$ cat src/rtl/array_copy_pkg.sv
`default_nettype none
// +--------------------------------------------------------------------------+
// | array_copy_pkg                                                           |
// | Shared state encoding, element type and saturating-add helper.           |
// | Revision: 1.0                                                            |
// +--------------------------------------------------------------------------+
package array_copy_pkg;

   typedef enum logic [1:0] {
      IDLE    = 2'd0,
      COPY    = 2'd1,
      DONE_ST = 2'd2
   } state_t;

   localparam int DEF_WIDTH = 16;

   typedef logic signed [DEF_WIDTH-1:0] elem_t;

   // Reference saturating add for any element width up to 62 bits.
   function automatic longint sat_add(input longint a, input longint b, input int width);
      longint s;
      longint hi;
      longint lo;
      s  = a + b;
      hi = (longint'(1) <<< (width - 1)) - 1;
      lo = -hi - 1;
      if (s > hi) return hi;
      if (s < lo) return lo;
      return s;
   endfunction

endpackage
`default_nettype wire

$ cat src/rtl/array_row_copier_if.sv
`default_nettype none
// +--------------------------------------------------------------------------+
// | array_row_copier_if                                                      |
// | Command/status bundle and registered array view of the row copier.       |
// | Revision: 1.0                                                            |
// +--------------------------------------------------------------------------+
interface array_row_copier_if #(
   parameter int WIDTH = 16,
   parameter int ROWS  = 4,
   parameter int COLS  = 4
);
   localparam int RW = $clog2(ROWS);

   typedef logic signed [WIDTH-1:0] word_t;

   logic                         load;
   word_t [ROWS-1:0][COLS-1:0]   a;
   logic                         start;
   logic [RW-1:0]                src_row;
   logic [RW-1:0]                dst_row;
   logic                         accum;
   logic                         busy;
   logic                         done;
   logic                         err;
   word_t [ROWS-1:0][COLS-1:0]   xout;

   modport master (
      output load, a, start, src_row, dst_row, accum,
      input  busy, done, err, xout
   );

   modport slave (
      input  load, a, start, src_row, dst_row, accum,
      output busy, done, err, xout
   );
endinterface
`default_nettype wire

$ cat src/rtl/array_elem_sat_add.sv
`default_nettype none
// +--------------------------------------------------------------------------+
// | array_elem_sat_add                                                       |
// | Signed WIDTH+1-bit add clamped to the WIDTH-bit range.                   |
// | Present only when ARRAY_COPY_ACCUM_EN is defined.                        |
// | Revision: 1.0                                                            |
// +--------------------------------------------------------------------------+
`ifdef ARRAY_COPY_ACCUM_EN
module array_elem_sat_add #(
   parameter int WIDTH = 16
) (
   input  logic signed [WIDTH-1:0] a,
   input  logic signed [WIDTH-1:0] b,
   output logic signed [WIDTH-1:0] sum
);
   localparam logic [WIDTH-1:0] C_MAX = {1'b0, {(WIDTH-1){1'b1}}};
   localparam logic [WIDTH-1:0] C_MIN = {1'b1, {(WIDTH-1){1'b0}}};

   logic [WIDTH:0] w_wide;

   assign w_wide = {a[WIDTH-1], a} + {b[WIDTH-1], b};

   // The two top bits disagree only when the true sum left the WIDTH-bit range.
   always_comb begin
      sum = w_wide[WIDTH-1:0];
      if (w_wide[WIDTH] != w_wide[WIDTH-1]) begin
         sum = w_wide[WIDTH] ? C_MIN : C_MAX;
      end
   end
endmodule
`endif
`default_nettype wire

$ cat src/rtl/array_row_copier.sv
`default_nettype none
// +--------------------------------------------------------------------------+
// | array_row_copier                                                         |
// | Registered ROWS x COLS array with parallel load and a one-element-per-   |
// | cycle row copy; ARRAY_COPY_ACCUM_EN adds saturating accumulate mode.     |
// | Revision: 1.0                                                            |
// +--------------------------------------------------------------------------+
module array_row_copier
   import array_copy_pkg::*;
#(
   parameter int WIDTH = 16,
   parameter int ROWS  = 4,
   parameter int COLS  = 4
) (
   input  logic              clk,
   input  logic              rst,
   array_row_copier_if.slave bus
);
   localparam int              RW       = $clog2(ROWS);
   localparam int              CW       = $clog2(COLS + 1);
   localparam logic [RW:0]     ROWS_LIM = (RW + 1)'(ROWS);
   localparam logic [CW-1:0]   LAST_COL = CW'(COLS - 1);

   typedef logic signed [WIDTH-1:0] word_t;

   word_t [ROWS-1:0][COLS-1:0] r_arr;
   state_t                     r_state;
   logic [CW-1:0]              r_col;
   logic [RW-1:0]              r_src;
   logic [RW-1:0]              r_dst;
   logic                       r_accum;
   logic                       r_busy;
   logic                       r_done;
   logic                       r_err;

   word_t                      w_src_elem;
   word_t                      w_dst_elem;
   word_t                      w_new_elem;
   logic                       w_cmd_bad;

   assign w_cmd_bad = ({1'b0, bus.src_row} >= ROWS_LIM) ||
                      ({1'b0, bus.dst_row} >= ROWS_LIM);

   // Both reads see the array before this cycle's write, so src==dst is safe.
   always_comb begin
      w_src_elem = '0;
      w_dst_elem = '0;
      for (int r = 0; r < ROWS; r++) begin
         for (int c = 0; c < COLS; c++) begin
            if (r_col == CW'(c)) begin
               if (r_src == RW'(r)) w_src_elem = r_arr[r][c];
               if (r_dst == RW'(r)) w_dst_elem = r_arr[r][c];
            end
         end
      end
   end

`ifdef ARRAY_COPY_ACCUM_EN
   word_t w_sum;

   array_elem_sat_add #(
      .WIDTH (WIDTH)
   ) u_sat_add (
      .a   (w_dst_elem),
      .b   (w_src_elem),
      .sum (w_sum)
   );

   assign w_new_elem = r_accum ? w_sum : w_src_elem;
`else
   logic unused_accum_path;

   assign w_new_elem        = w_src_elem;
   assign unused_accum_path = ^{r_accum, w_dst_elem};
`endif

   always_ff @(posedge clk) begin
      if (rst) begin
         r_state <= IDLE;
         r_arr   <= '0;
         r_col   <= '0;
         r_src   <= '0;
         r_dst   <= '0;
         r_accum <= 1'b0;
         r_busy  <= 1'b0;
         r_done  <= 1'b0;
         r_err   <= 1'b0;
      end else begin
         r_done <= 1'b0;
         r_err  <= 1'b0;
         case (r_state)
            IDLE: begin
               if (bus.load) begin
                  r_arr <= bus.a;
               end else if (bus.start) begin
                  if (w_cmd_bad) begin
                     r_err <= 1'b1;
                  end else begin
                     r_src   <= bus.src_row;
                     r_dst   <= bus.dst_row;
                     r_accum <= bus.accum;
                     r_col   <= '0;
                     r_busy  <= 1'b1;
                     r_state <= COPY;
                  end
               end
            end
            COPY: begin
               for (int r = 0; r < ROWS; r++) begin
                  for (int c = 0; c < COLS; c++) begin
                     if (r_dst == RW'(r) && r_col == CW'(c)) begin
                        r_arr[r][c] <= w_new_elem;
                     end
                  end
               end
               if (r_col == LAST_COL) begin
                  r_col   <= '0;
                  r_busy  <= 1'b0;
                  r_done  <= 1'b1;
                  r_state <= DONE_ST;
               end else begin
                  r_col <= r_col + 1'b1;
               end
            end
            DONE_ST: begin
               r_state <= IDLE;
            end
            default: begin
               r_state <= IDLE;
               r_busy  <= 1'b0;
            end
         endcase
      end
   end

   assign bus.xout = r_arr;
   assign bus.busy = r_busy;
   assign bus.done = r_done;
   assign bus.err  = r_err;

endmodule
`default_nettype wire
$ cat src/flat_wrapper.sv
// flat-port wrapper written by rule: the top's interface ports become plain ports
module array_row_copier_flat import array_copy_pkg::*;
#(
   parameter int WIDTH = 16,
   parameter int ROWS  = 4,
   parameter int COLS  = 4
)
  (clk, rst, bus_load, bus_a, bus_start, bus_src_row, bus_dst_row, bus_accum, bus_busy, bus_done, bus_err, bus_xout);
  array_row_copier_if #(.WIDTH(WIDTH), .ROWS(ROWS), .COLS(COLS)) bus_i ();
  input  logic clk;
  input  logic rst;
  input wire logic [$bits(bus_i.load)-1:0] bus_load;
  input wire logic [$bits(bus_i.a)-1:0] bus_a;
  input wire logic [$bits(bus_i.start)-1:0] bus_start;
  input wire logic [$bits(bus_i.src_row)-1:0] bus_src_row;
  input wire logic [$bits(bus_i.dst_row)-1:0] bus_dst_row;
  input wire logic [$bits(bus_i.accum)-1:0] bus_accum;
  output wire logic [$bits(bus_i.busy)-1:0] bus_busy;
  output wire logic [$bits(bus_i.done)-1:0] bus_done;
  output wire logic [$bits(bus_i.err)-1:0] bus_err;
  output wire logic [$bits(bus_i.xout)-1:0] bus_xout;
  assign bus_i.load = bus_load;
  assign bus_i.a = bus_a;
  assign bus_i.start = bus_start;
  assign bus_i.src_row = bus_src_row;
  assign bus_i.dst_row = bus_dst_row;
  assign bus_i.accum = bus_accum;
  assign bus_busy = bus_i.busy;
  assign bus_done = bus_i.done;
  assign bus_err = bus_i.err;
  assign bus_xout = bus_i.xout;
  array_row_copier #(.WIDTH(WIDTH), .ROWS(ROWS), .COLS(COLS)) u_core (.clk(clk), .rst(rst), .bus(bus_i));
endmodule
$ cat config.mk
export PLATFORM = asap7
export DESIGN_NAME = array_row_copier_flat
export DESIGN_NICKNAME = d
export VERILOG_FILES = /design/src/rtl/array_copy_pkg.sv /design/src/rtl/array_row_copier_if.sv /design/src/rtl/array_elem_sat_add.sv /design/src/rtl/array_row_copier.sv /design/src/flat_wrapper.sv
export SDC_FILE = /design/constraint.sdc
export NUM_CORES = 1
export LEC_CHECK = 0
export ABC_AREA = 1
export BUFFER_PORTS_ARGS = -buffer_cell BUFx2_ASAP7_75t_R
export CORE_MARGIN = 0.75
export CORE_UTILIZATION = 30
export CORNER = WC
export CTS_CLUSTER_DIAMETER = 20
export DETAILED_ROUTE_END_ITERATION = 16
export PLACE_DENSITY = 0.59
export SLEW_MARGIN = 20
export SYNTH_ARGS = -nofsm -noshare
export SYNTH_HDL_FRONTEND = slang
export SYNTH_SLANG_ARGS = --single-unit
$ cat constraint.sdc
# times in ps, capacitances in fF
create_clock -name clk -period 1298 [get_ports clk]
set_input_delay 129.8 -clock clk [delete_from_list [all_inputs] [get_ports clk]]
set_output_delay 129.8 -clock clk [all_outputs]
set_load 1 [all_outputs]
==> impl_results.md, run 1 <==
* Total CTS buffers at 18
* Core area at 822 sq um
* TritonRoute pass-1 iters at 4
* Complex-gate fraction of the synthesized area at 49.7%
* Post-CTS setup buffers at 0
* Initial Util at 30.2%
* Largest net degree at the start of global routing at 94
* Hold Crit Endpoint: u_core.bus.xout[149]
* Post-synthesis simple-gate area fraction at 7.04%
* Chip Height at 30.3 um
* Mapped Avg Cell Area at 0.117 sq um
* Worst setup path category: reg2reg
* Final Setup Violations at 0
* Vias in the first global route at 19600
* Ranking of synthesized cells by area: DFFHQNx1, AOI21x1, AO21x1
* Peak supply drop at 822 uV
* IO buf count at 521
* Sequential standard cell area at 77.9 sq um
* Fillers at 4063
* DP Worst Slack at 359 ps
* Total gr overflow at 0
* Lkg Pwr at 3600 nW
* Final worst-path setup slack at 322 ps
* Mapped cell area at 248 sq um
* Synth top area share at 31.4%
* Worst hold path class: in2reg
* Worst EP arrival at 1088 ps
* Skew-Pair Late Insertion Delay at 131 ps
* Warnings from Yosys at 1
* Hold Path Depth at 3
* Area grow syn2layout at 18.9%
* XOR/XNOR share of the synthesized area at 0%
* Sink Count at 267
* WL per Instance at 3.59 um
* DP HPWL at 7.93 mm
* Hold Buf Count CTS at 0
* Syn nets at 2377
* Initial DRC count at 432
* R2R depth at 13
* CTS H-tree depth at 1
* Required time worst endpoint at 1410 ps
* Post-layout nets at 2796
* WL final at 10.1 mm
* DRC viols at 0
* Main combinational cell family by area after synthesis: compound AO/OA/AOI/OAI gates
* Critical path fanouts, max at 20
* Status: complete, no violations
* Least-Margin Pin Slew at 254 ps
* Final antenna-violating net count at 0
* Adder-cell share of the synthesized area at 0%
* # rows at 106
* Placer Congestion at 0.606
* Max Clk Rate at 1020 MHz
* CTS Buffer Depth at 3
* Global Route Usage Sum at 12.7%
* RR Endpoint: u_core.bus.xout[85]
* Startpoint Class: flip-flop
* Share of cells above drive strength 1 at 27.8%
* RSZ-0062 raised after global routing: no
* Slew HR at 20.7%
* Register area share after synthesis at 31.4%
* Die X at 30.3 um
* Multi-input logic area at 141 sq um
* Slew Viols, Final at 0
* Period Utilization, post-route at 75.2%
* Synthesis-stage register bit count at 267
* Leading area contributor after synthesis: DFFHQNx1
* Antenna diodes at 0
* Post_cts resized at 0
* Die area at 915 sq um
* Setup TNS at 0 ps
* Reg-to-reg startpoint: u_core.r_col[2]
* Via count at 22700
* Post-synth cell types at 26
* CTS tree: done
* Vias per cell at 8.08
* Final hold vios at 0
* Fin crit period at 976 ps
* Max-cap violations at 0
* PwrDens at 2090 nW/um^2
* Syn Inst Count at 2112
* Internal reg-to-reg setup slack at 322 ps
* First-pass GRT wire length at 13.7 mm
* Worst setup EP type: flip-flop
* Clk Tree Root Cell: BUFx8
* Ports at 524
* Clock transition at path regs at 24 ps
* Worst Hold Launch: bus_a[149]
* Clk_skew at 15.1 ps
[through the flow]
stage	power [W]	utilization (%)	instances	cell area [sq um]	hold slack, ps
final	0.000617	35.9	2809	295	33.3
after global routing	0.000633	35.9	2809	295	25.1
after CTS	0.000612	35.4	2790	291	24.8
after detailed placement	0.000455	34.4	2758	283	97.7
after global placement	0.000453	34.4	2756	283	97.4
after floorplan	0.000384	-	2112	248	95.1
[layout make-up]
class | count | area share (%)
tie cells | 1 | 0.0148
clock inverters | 4 | 0.208
repair buffers | 576 | 15.4
inverters | 343 | 5.19
multi-input cells | 1324 | 47.8
clock buffers | 28 | 2.35
well taps | 266 | 2.63
flip-flops and latches | 267 | 26.4
[worst max path at each step]
stage                     cells past startpoint             from              endpoint
after floorplan                              13  u_core.r_src[0]  u_core.bus.xout[108]
after global routing                         13  u_core.r_col[2]  u_core.bus.xout[101]
after global placement                       13  u_core.r_col[2]   u_core.bus.xout[69]
after CTS                                    13  u_core.r_col[2]   u_core.bus.xout[85]
after detailed placement                     13  u_core.r_col[2]   u_core.bus.xout[37]
final                                        13  u_core.r_col[2]   u_core.bus.xout[85]
[where the power goes]
group          switching, W  internal, W  total (W)
registers         0.0000238     0.000224   0.000249
logic              0.000121    0.0000823   0.000206
clock network     0.0000742    0.0000879   0.000162
total              0.000219     0.000395   0.000617
[registers in the layout, summed over array words and instances, names as in the netlist]
| signal | cells |
|---|---|
| u_core.r_src | 2 |
| u_core.bus.done | 1 |
| u_core.bus.busy | 1 |
| u_core.bus.xout | 256 |
| u_core.r_dst | 2 |
| u_core.r_state | 2 |
| u_core.r_col | 3 |
[cell families after synthesis]
logic type             after synthesis
DFF                                267
other                                1
buffers and inverters              520
AOI/OAI and AO/OA                 1141
and+or+nand+nor                    183
[cells in the final DEF (no fill, tap or decap), types with 17 or more instances in the layout]
master and count:
AOI21x1 580, BUFx2 551, AO21x1 375, INVx1 325
DFFHQNx1 267, OAI21x1 94, NOR2x1 77, NAND2x1 57
OA21x2 56, BUFx16f 19, AND2x2 17, INVx2 17
[critical path, cell delays in order (launching register included)]
cell and delay, ps:
DFFHQNx1 112, NAND2x2 103, NOR2x2 123, NAND2x2 128, OAI21x1 46, OAI21x1 40, AOI21x1 34, OAI21x1 26
AOI21x1 18, OAI21x1 32, AOI21x1 22, OAI21x1 111, BUFx2 114, AOI21x1 27
[layer usage]
layer	routed length [um]	share of wire, %	global-route usage (%)	vias up
M2	4030	40	31.5	12500
M1	-	-	-	7879
M6	0	0	0	0
M5	340	3.4	2.73	0
M3	4490	45	23.7	1925
M7	0	0	0	-
M4	1220	12	4.06	341
[Yosys cell counts]
cell type	instances
TIELOx1	1
NAND2x1	57
INVx1	342
AOI22x1	3
OA21x2	56
AND2x2	17
AOI211x1	16
AO221x1	2
OAI21x1	94
BUFx2	147
AND2x4	1
AOI21x1	580
NAND3x1	16
AOI221x1	11
BUFx6f	13
NAND2x2	2
BUFx12f	1
INVx2	1
NOR2x1	77
NOR2x2	2
DFFHQNx1	267
AO22x1	1
BUFx3	16
OA211x2	3
AO21x1	375
AND3x1	11
(Power assumes the default switching activity.)
==> inputs of run 2 (changes only) <==
--- a/config.mk
+++ b/config.mk
@@ -5,7 +5,7 @@
 export SDC_FILE = /design/constraint.sdc
 export NUM_CORES = 1
 export LEC_CHECK = 0
-export ABC_AREA = 1
+export ABC_AREA = 0
 export BUFFER_PORTS_ARGS = -buffer_cell BUFx2_ASAP7_75t_R
 export CORE_MARGIN = 0.75
 export CORE_UTILIZATION = 30
==> constraint.sdc (replaced) <==
# times in ps, capacitances in fF
create_clock -name clk -period 980 [get_ports clk]
set_input_delay 98 -clock clk [delete_from_list [all_inputs] [get_ports clk]]
set_output_delay 98 -clock clk [all_outputs]
set_load 1 [all_outputs]
==> run 2 against run 1 <==
  * Count of clock-buffer cells in the layout is 3 lower
  * Utilization is 0.70 points lower
  * Clock power is 26% higher
  * Final area is 3.4% lower
  * Register-to-register slack worse by 120 ps
  * Non-clock buffer count is 14 lower
  * Sequential power is 32% higher
  * Worst hold slack worse by 23 ps
  * Final cell count is 13% lower
  * Critical path depth is 5 lower
==> impl_results.md, run 2 <==
* Hold Path Depth at 3
* Synth top area share at 31.7%
* Gate power share at 28.5%
* Worst Hold Launch: bus_a[197]
* Final antenna-violating net count at 0
* Sw frac at 33.1%
* Total Power at 0.000745 W
* Via count at 21300
* Hold Crit Endpoint: u_core.bus.xout[197]
* Syn nets at 2075
* Startpoint Class: flip-flop
* Clock transition at path regs at 30 ps
* DP HPWL at 7.99 mm
* Chip Height at 30.1 um
* Worst setup EP type: flip-flop
* Hold Buf Count CTS at 0
* Worst setup path category: reg2reg
* Largest net degree at the start of global routing at 65
* Slew Viols, Final at 0
* Area grow syn2layout at 15.8%
* Ports at 524
* Register area share after synthesis at 31.7%
* Least-Margin Pin Slew at 261 ps
* Main synth FF type: DFFHQNx1
* Clk Tree Root Cell: BUFx8
* Setup TNS at 0 ps
* IO buf count at 521
* Required time worst endpoint at 1084 ps
* Final hold vios at 0
* Die X at 30.1 um
* Crit-path most repeated cell: OA21x2
* CTS Buffer Depth at 3
* Worst EP arrival at 880 ps
* Antenna diodes at 0
* Synthesis-stage register bit count at 267
* Sequential standard cell area at 77.9 sq um
* Fin area at 285 sq um
* Most frequent cells in the layout: BUFx2, INVx1, DFFHQNx1
* Cell Chain, Critical Path: BUFx2, NAND3x1, OR3x1, OA22x2, AO31x2, OA21x2, OA21x2, AOI221x1
* Die area at 907 sq um
* Total gr overflow at 0
* Critical path fanouts, max at 20
* Vias in the first global route at 18900
* Slew HR at 18.4%
* Post-synth cell types at 39
* Max Clk Rate at 1290 MHz
* Clk_skew at 14.9 ps
* Worst hold path class: in2reg
* Peak supply drop at 1120 uV
* Max FFs per register at 256
* DRC viols at 0
* TritonRoute pass-1 iters at 4
* Critical path's slowest cell: OR3x1
* WL per Instance at 4.17 um
* Total CTS buffers at 17
* RSZ-0062 raised after global routing: no
* Multi-input logic area at 138 sq um
* Ranking of synthesized cells by area: DFFHQNx1, AOI221x1, AOI21x1
* Initial Util at 30.4%
* Lkg Pwr at 3340 nW
* CTS tree: done
* Most common cell after layout, fill and taps aside: BUFx2
* Final Setup Violations at 0
* Post-Place Cell Area at 276 sq um
* Top-count cell post-synth: DFFHQNx1
* Core area at 810 sq um
* CTS H-tree depth at 1
* R2R depth at 8
* Share of cells above drive strength 1 at 40.1%
* # rows at 105
* Global Route Usage Sum at 12.9%
* Skew-Pair Late Insertion Delay at 129 ps
* Int Pwr at 0.000495 W
* Switching Power at 0.000246 W
* Fillers at 3924
* First-pass GRT wire length at 13.5 mm
* Post-synth ARST share at 0%
* PwrDens at 2620 nW/um^2
* Period Utilization, post-route at 79.1%
* Mapped cell area at 246 sq um
* Max incr delay on CP at 126 ps
* Post-layout nets at 2438
* Top post-synthesis cells by count: DFFHQNx1, INVx1, AOI21x1
* Status: complete, no violations
* Leading area contributor after synthesis: DFFHQNx1
* Warnings from Yosys at 1
* Vias per cell at 8.70
* Post-CTS setup buffers at 0
* Fin crit period at 775 ps
* Placer Congestion at 0.608
* Clock power share at 27.3%
* Syn Inst Count at 1810
* Seq pwr share at 44.2%
* Initial DRC count at 495
* Sink Count at 267
* Mapped Avg Cell Area at 0.136 sq um
* Reg-to-reg startpoint: u_core.r_src[1]
* Max-cap violations at 0
* WL final at 10.2 mm
* Internal reg-to-reg setup slack at 205 ps
* Post_cts resized at 0
* RR Endpoint: u_core.bus.xout[198]
==> run 2: cell families after synthesis <==
group,count (synthesis),share of synthesized area (%)
AO/OA/AOI/OAI,859,48.8
buffers and inverters,488,12.4
flip-flops,267,31.7
AND/OR/NAND/NOR,195,7.18
other,1,0.0178
==> run 2: worst max-delay path by stage <==
stage / from / cells past startpoint / endpoint / slack [ps]
6_report: u_core.r_src[1] / 8 / u_core.bus.xout[198] / 205
3_5_place_dp: u_core.r_col[0] / 8 / u_core.bus.xout[89] / 235
4_1_cts: u_core.r_col[0] / 8 / u_core.bus.xout[89] / 223
5_1_grt: u_core.r_src[1] / 8 / u_core.bus.xout[198] / 192
2_1_floorplan: u_core.r_col[0] / 10 / u_core.bus.xout[106] / 452
3_3_place_gp: u_core.r_src[1] / 8 / u_core.bus.xout[70] / 242
==> run 2: layout make-up <==
type	instances	area share, %
Clock inverter	4	0.128
Timing Repair Buffer	562	15.0
Tie cell	1	0.0154
Tap cell	263	2.69
Sequential cell	267	27.4
Multi-Input combinational cell	1054	48.3
Clock buffer	25	2.26
Inverter	270	4.18
==> run 2: per-layer routing <==
layer | track usage (%) | part of all wire [%] | up-vias | wire length, um
M2 | 28.7 | 37 | 11800 | 3770
M1 | - | - | 7292 | -
M5 | 2.98 | 4.1 | 4 | 422
M6 | 0 | 0.0098 | 2 | 1
M3 | 26.1 | 47 | 1811 | 4830
M7 | 0 | 0 | - | 0
M4 | 4.68 | 11 | 388 | 1170
==> run 2: power by group through the flow <==
| stage | combinational [W] | sequential, W | clock, W |
|---|---|---|---|
| after floorplan | 0.000147 | 0.000322 | 0 |
| after detailed placement | 0.000208 | 0.000336 | 0 |
| after global placement | 0.000207 | 0.000336 | 0 |
| after CTS | 0.000209 | 0.000329 | 0.000204 |
| final | 0.000212 | 0.000329 | 0.000204 |
| after global routing | 0.000221 | 0.000330 | 0.000212 |
==> run 2: per-stage QoR <==
| stage | cells | utilization, % | hold slack [ps] | worst slack, ps |
|---|---|---|---|---|
| floorplan | 1810 | - | 86.1 | 452 |
| global placement | 2407 | 34.1 | 89.5 | 242 |
| detailed placement | 2409 | 34.1 | 90.1 | 235 |
| CTS | 2438 | 35.0 | 7.18 | 223 |
| global route | 2446 | 35.2 | 5.46 | 192 |
| finish | 2446 | 35.2 | 10.1 | 205 |
==> run 2: worst max-delay path: cells and delay by family, from the launching register on <==
kind	cells	cell delay, ps
AO/OA/AOI/OAI	5	346
flip-flops	1	115
AND/OR/NAND/NOR	2	188
buffers and inverters	1	87
==> inputs of run 3 (changes only) <==
==> constraint.sdc (replaced) <==
# times in ps, capacitances in fF
create_clock -name clk -period 745 [get_ports clk]
set_input_delay 74.5 -clock clk [delete_from_list [all_inputs] [get_ports clk]]
set_output_delay 74.5 -clock clk [all_outputs]
set_load 1 [all_outputs]
==> run 3 against run 2 <==
  * Critical path depth is 2 lower
  * Wire length is 1.4% higher
  * Setup slack worse by 180 ps
  * Largest cell class unchanged
  * Critical endpoint is now u_core.bus.xout[105]
  * Flip-flop and latch count stayed put
  * Final area is 6.5% higher
  * Sequential power is 32% higher
  * Clock skew is 0.31 ps lower
  * Combinational power is 38% higher
  * Utilization is 2.3 points higher
==> impl_results.md, run 3 (synthesis results as in run 2) <==
* Antenna diodes at 0
* Placer Congestion at 0.624
* Peak supply drop at 1630 uV
* Period Utilization, post-route at 96.4%
* Status: complete, no violations
* Ports at 524
* Hold Path Depth at 3
* Total gr overflow at 0
* Reg-to-reg startpoint: u_core.r_col[2]
* Final antenna-violating net count at 0
* Vias per cell at 8.42
* # rows at 105
* Worst EP arrival at 825 ps
* Lkg Pwr at 3590 nW
* Max FFs per register at 256
* Worst setup path category: reg2reg
* Area grow syn2layout at 23.4%
* Slew HR at 20.4%
* Multi-input logic area at 138 sq um
* Chip Height at 30.1 um
* Worst hold path class: in2reg
* Post-layout nets at 2687
* Total CTS buffers at 18
* Final Setup Violations at 0
* Max-cap violations at 0
* WL final at 10.3 mm
* WL per Instance at 3.83 um
* CTS H-tree depth at 1
* Clk_skew at 14.6 ps
* TritonRoute pass-1 iters at 6
* Slew Viols, Final at 0
* Clock transition at path regs at 25 ps
* Vias in the first global route at 20200
* Fin util at 37.5%
* Die X at 30.1 um
* Post-CTS setup buffers at 0
* RSZ-0062 raised after global routing: no
* Initial Util at 30.4%
* CTS Buffer Depth at 3
* Post_cts resized at 0
* Final hold vios at 0
* Global Route Usage Sum at 13.1%
* DRC viols at 0
* DP HPWL at 8.06 mm
* Worst Hold Launch: bus_a[188]
* Die area at 907 sq um
* Share of cells above drive strength 1 at 46.3%
* Largest net degree at the start of global routing at 74
* CTS tree: done
* Initial DRC count at 565
* Most common cell after layout, fill and taps aside: BUFx2
* Skew-Pair Late Insertion Delay at 130 ps
* Critical Path Source: u_core.r_col[2]
* Sink Count at 267
* Sequential standard cell area at 77.9 sq um
* Required time worst endpoint at 852 ps
* Fillers at 3840
* Fin crit period at 718 ps
* Clk Tree Root Cell: BUFx8
* Most frequent cells in the layout: BUFx2, INVx1, DFFHQNx1
* IO buf count at 521
* PwrDens at 3360 nW/um^2
* Max Clk Rate at 1390 MHz
* Worst setup EP type: flip-flop
* Critical path fanouts, max at 17
* Startpoint Class: flip-flop
* Via count at 22700
* Hold Buf Count CTS at 239
* Core area at 810 sq um
* Setup TNS at 0 ps
* First-pass GRT wire length at 13.8 mm
* R2R depth at 6
* Least-Margin Pin Slew at 255 ps
[run 3: metal layers]
layer  routed length, um  global-route usage, %  vias up
M1                     -                      -     7792
M2                  3910                   30.0    12600
M3                  4920                   26.5     1928
M4                  1100                   4.12      389
M5                   409                   3.06        8
M6                     1                      0        0
M7                     0                      0        -
[run 3: where the power goes]
| group | switching (W) | internal, W | leakage (nW) |
|---|---|---|---|
| Clock | 0.000132 | 0.000161 | 163 |
| Combinational | 0.000157 | 0.000134 | 2670 |
| Sequential | 0.0000483 | 0.000385 | 749 |
| Total | 0.000338 | 0.000679 | 3590 |
[run 3: final timing paths]
check                          to  slack, ps
max          u_core.bus.xout[105]         27
min reg2reg  u_core.bus.xout[110]         91
max reg2reg  u_core.bus.xout[105]         27
min          u_core.bus.xout[188]          8
[run 3: layout make-up]
class                      count  share of cell area, %
multi-input combinational   1054                   45.3
sequential                   267                   25.7
timing repair buffer         810                   19.8
inverter                     270                   3.93
tap                          263                   2.53
clock buffer                  27                   2.35
clock inverter                 5                  0.322
tie                            1                 0.0144
[run 3: worst max-delay path: stages, from the launching register on]
cell,delay (ps)
DFFHQNx1,136
INVx1,78
OR5x1,145
NAND2x1,121
OR3x1,52
OA21x2,104
AOI221x1,47
[run 3: per-stage QoR]
stage | hold WS, ps | instance area [sq um] | setup WS [ps] | total power (W) | instances
finish | 7.52 | 303 | 26.5 | 0.00102 | 2697
global route | 2.17 | 303 | 6.54 | 0.00104 | 2697
CTS | 0.116 | 303 | 39.1 | 0.00102 | 2697
detailed placement | 89.8 | 278 | 49.9 | 0.000717 | 2426
global placement | 89.4 | 278 | 58.9 | 0.000715 | 2424
floorplan | 86.1 | 246 | 217 | 0.000615 | 1810
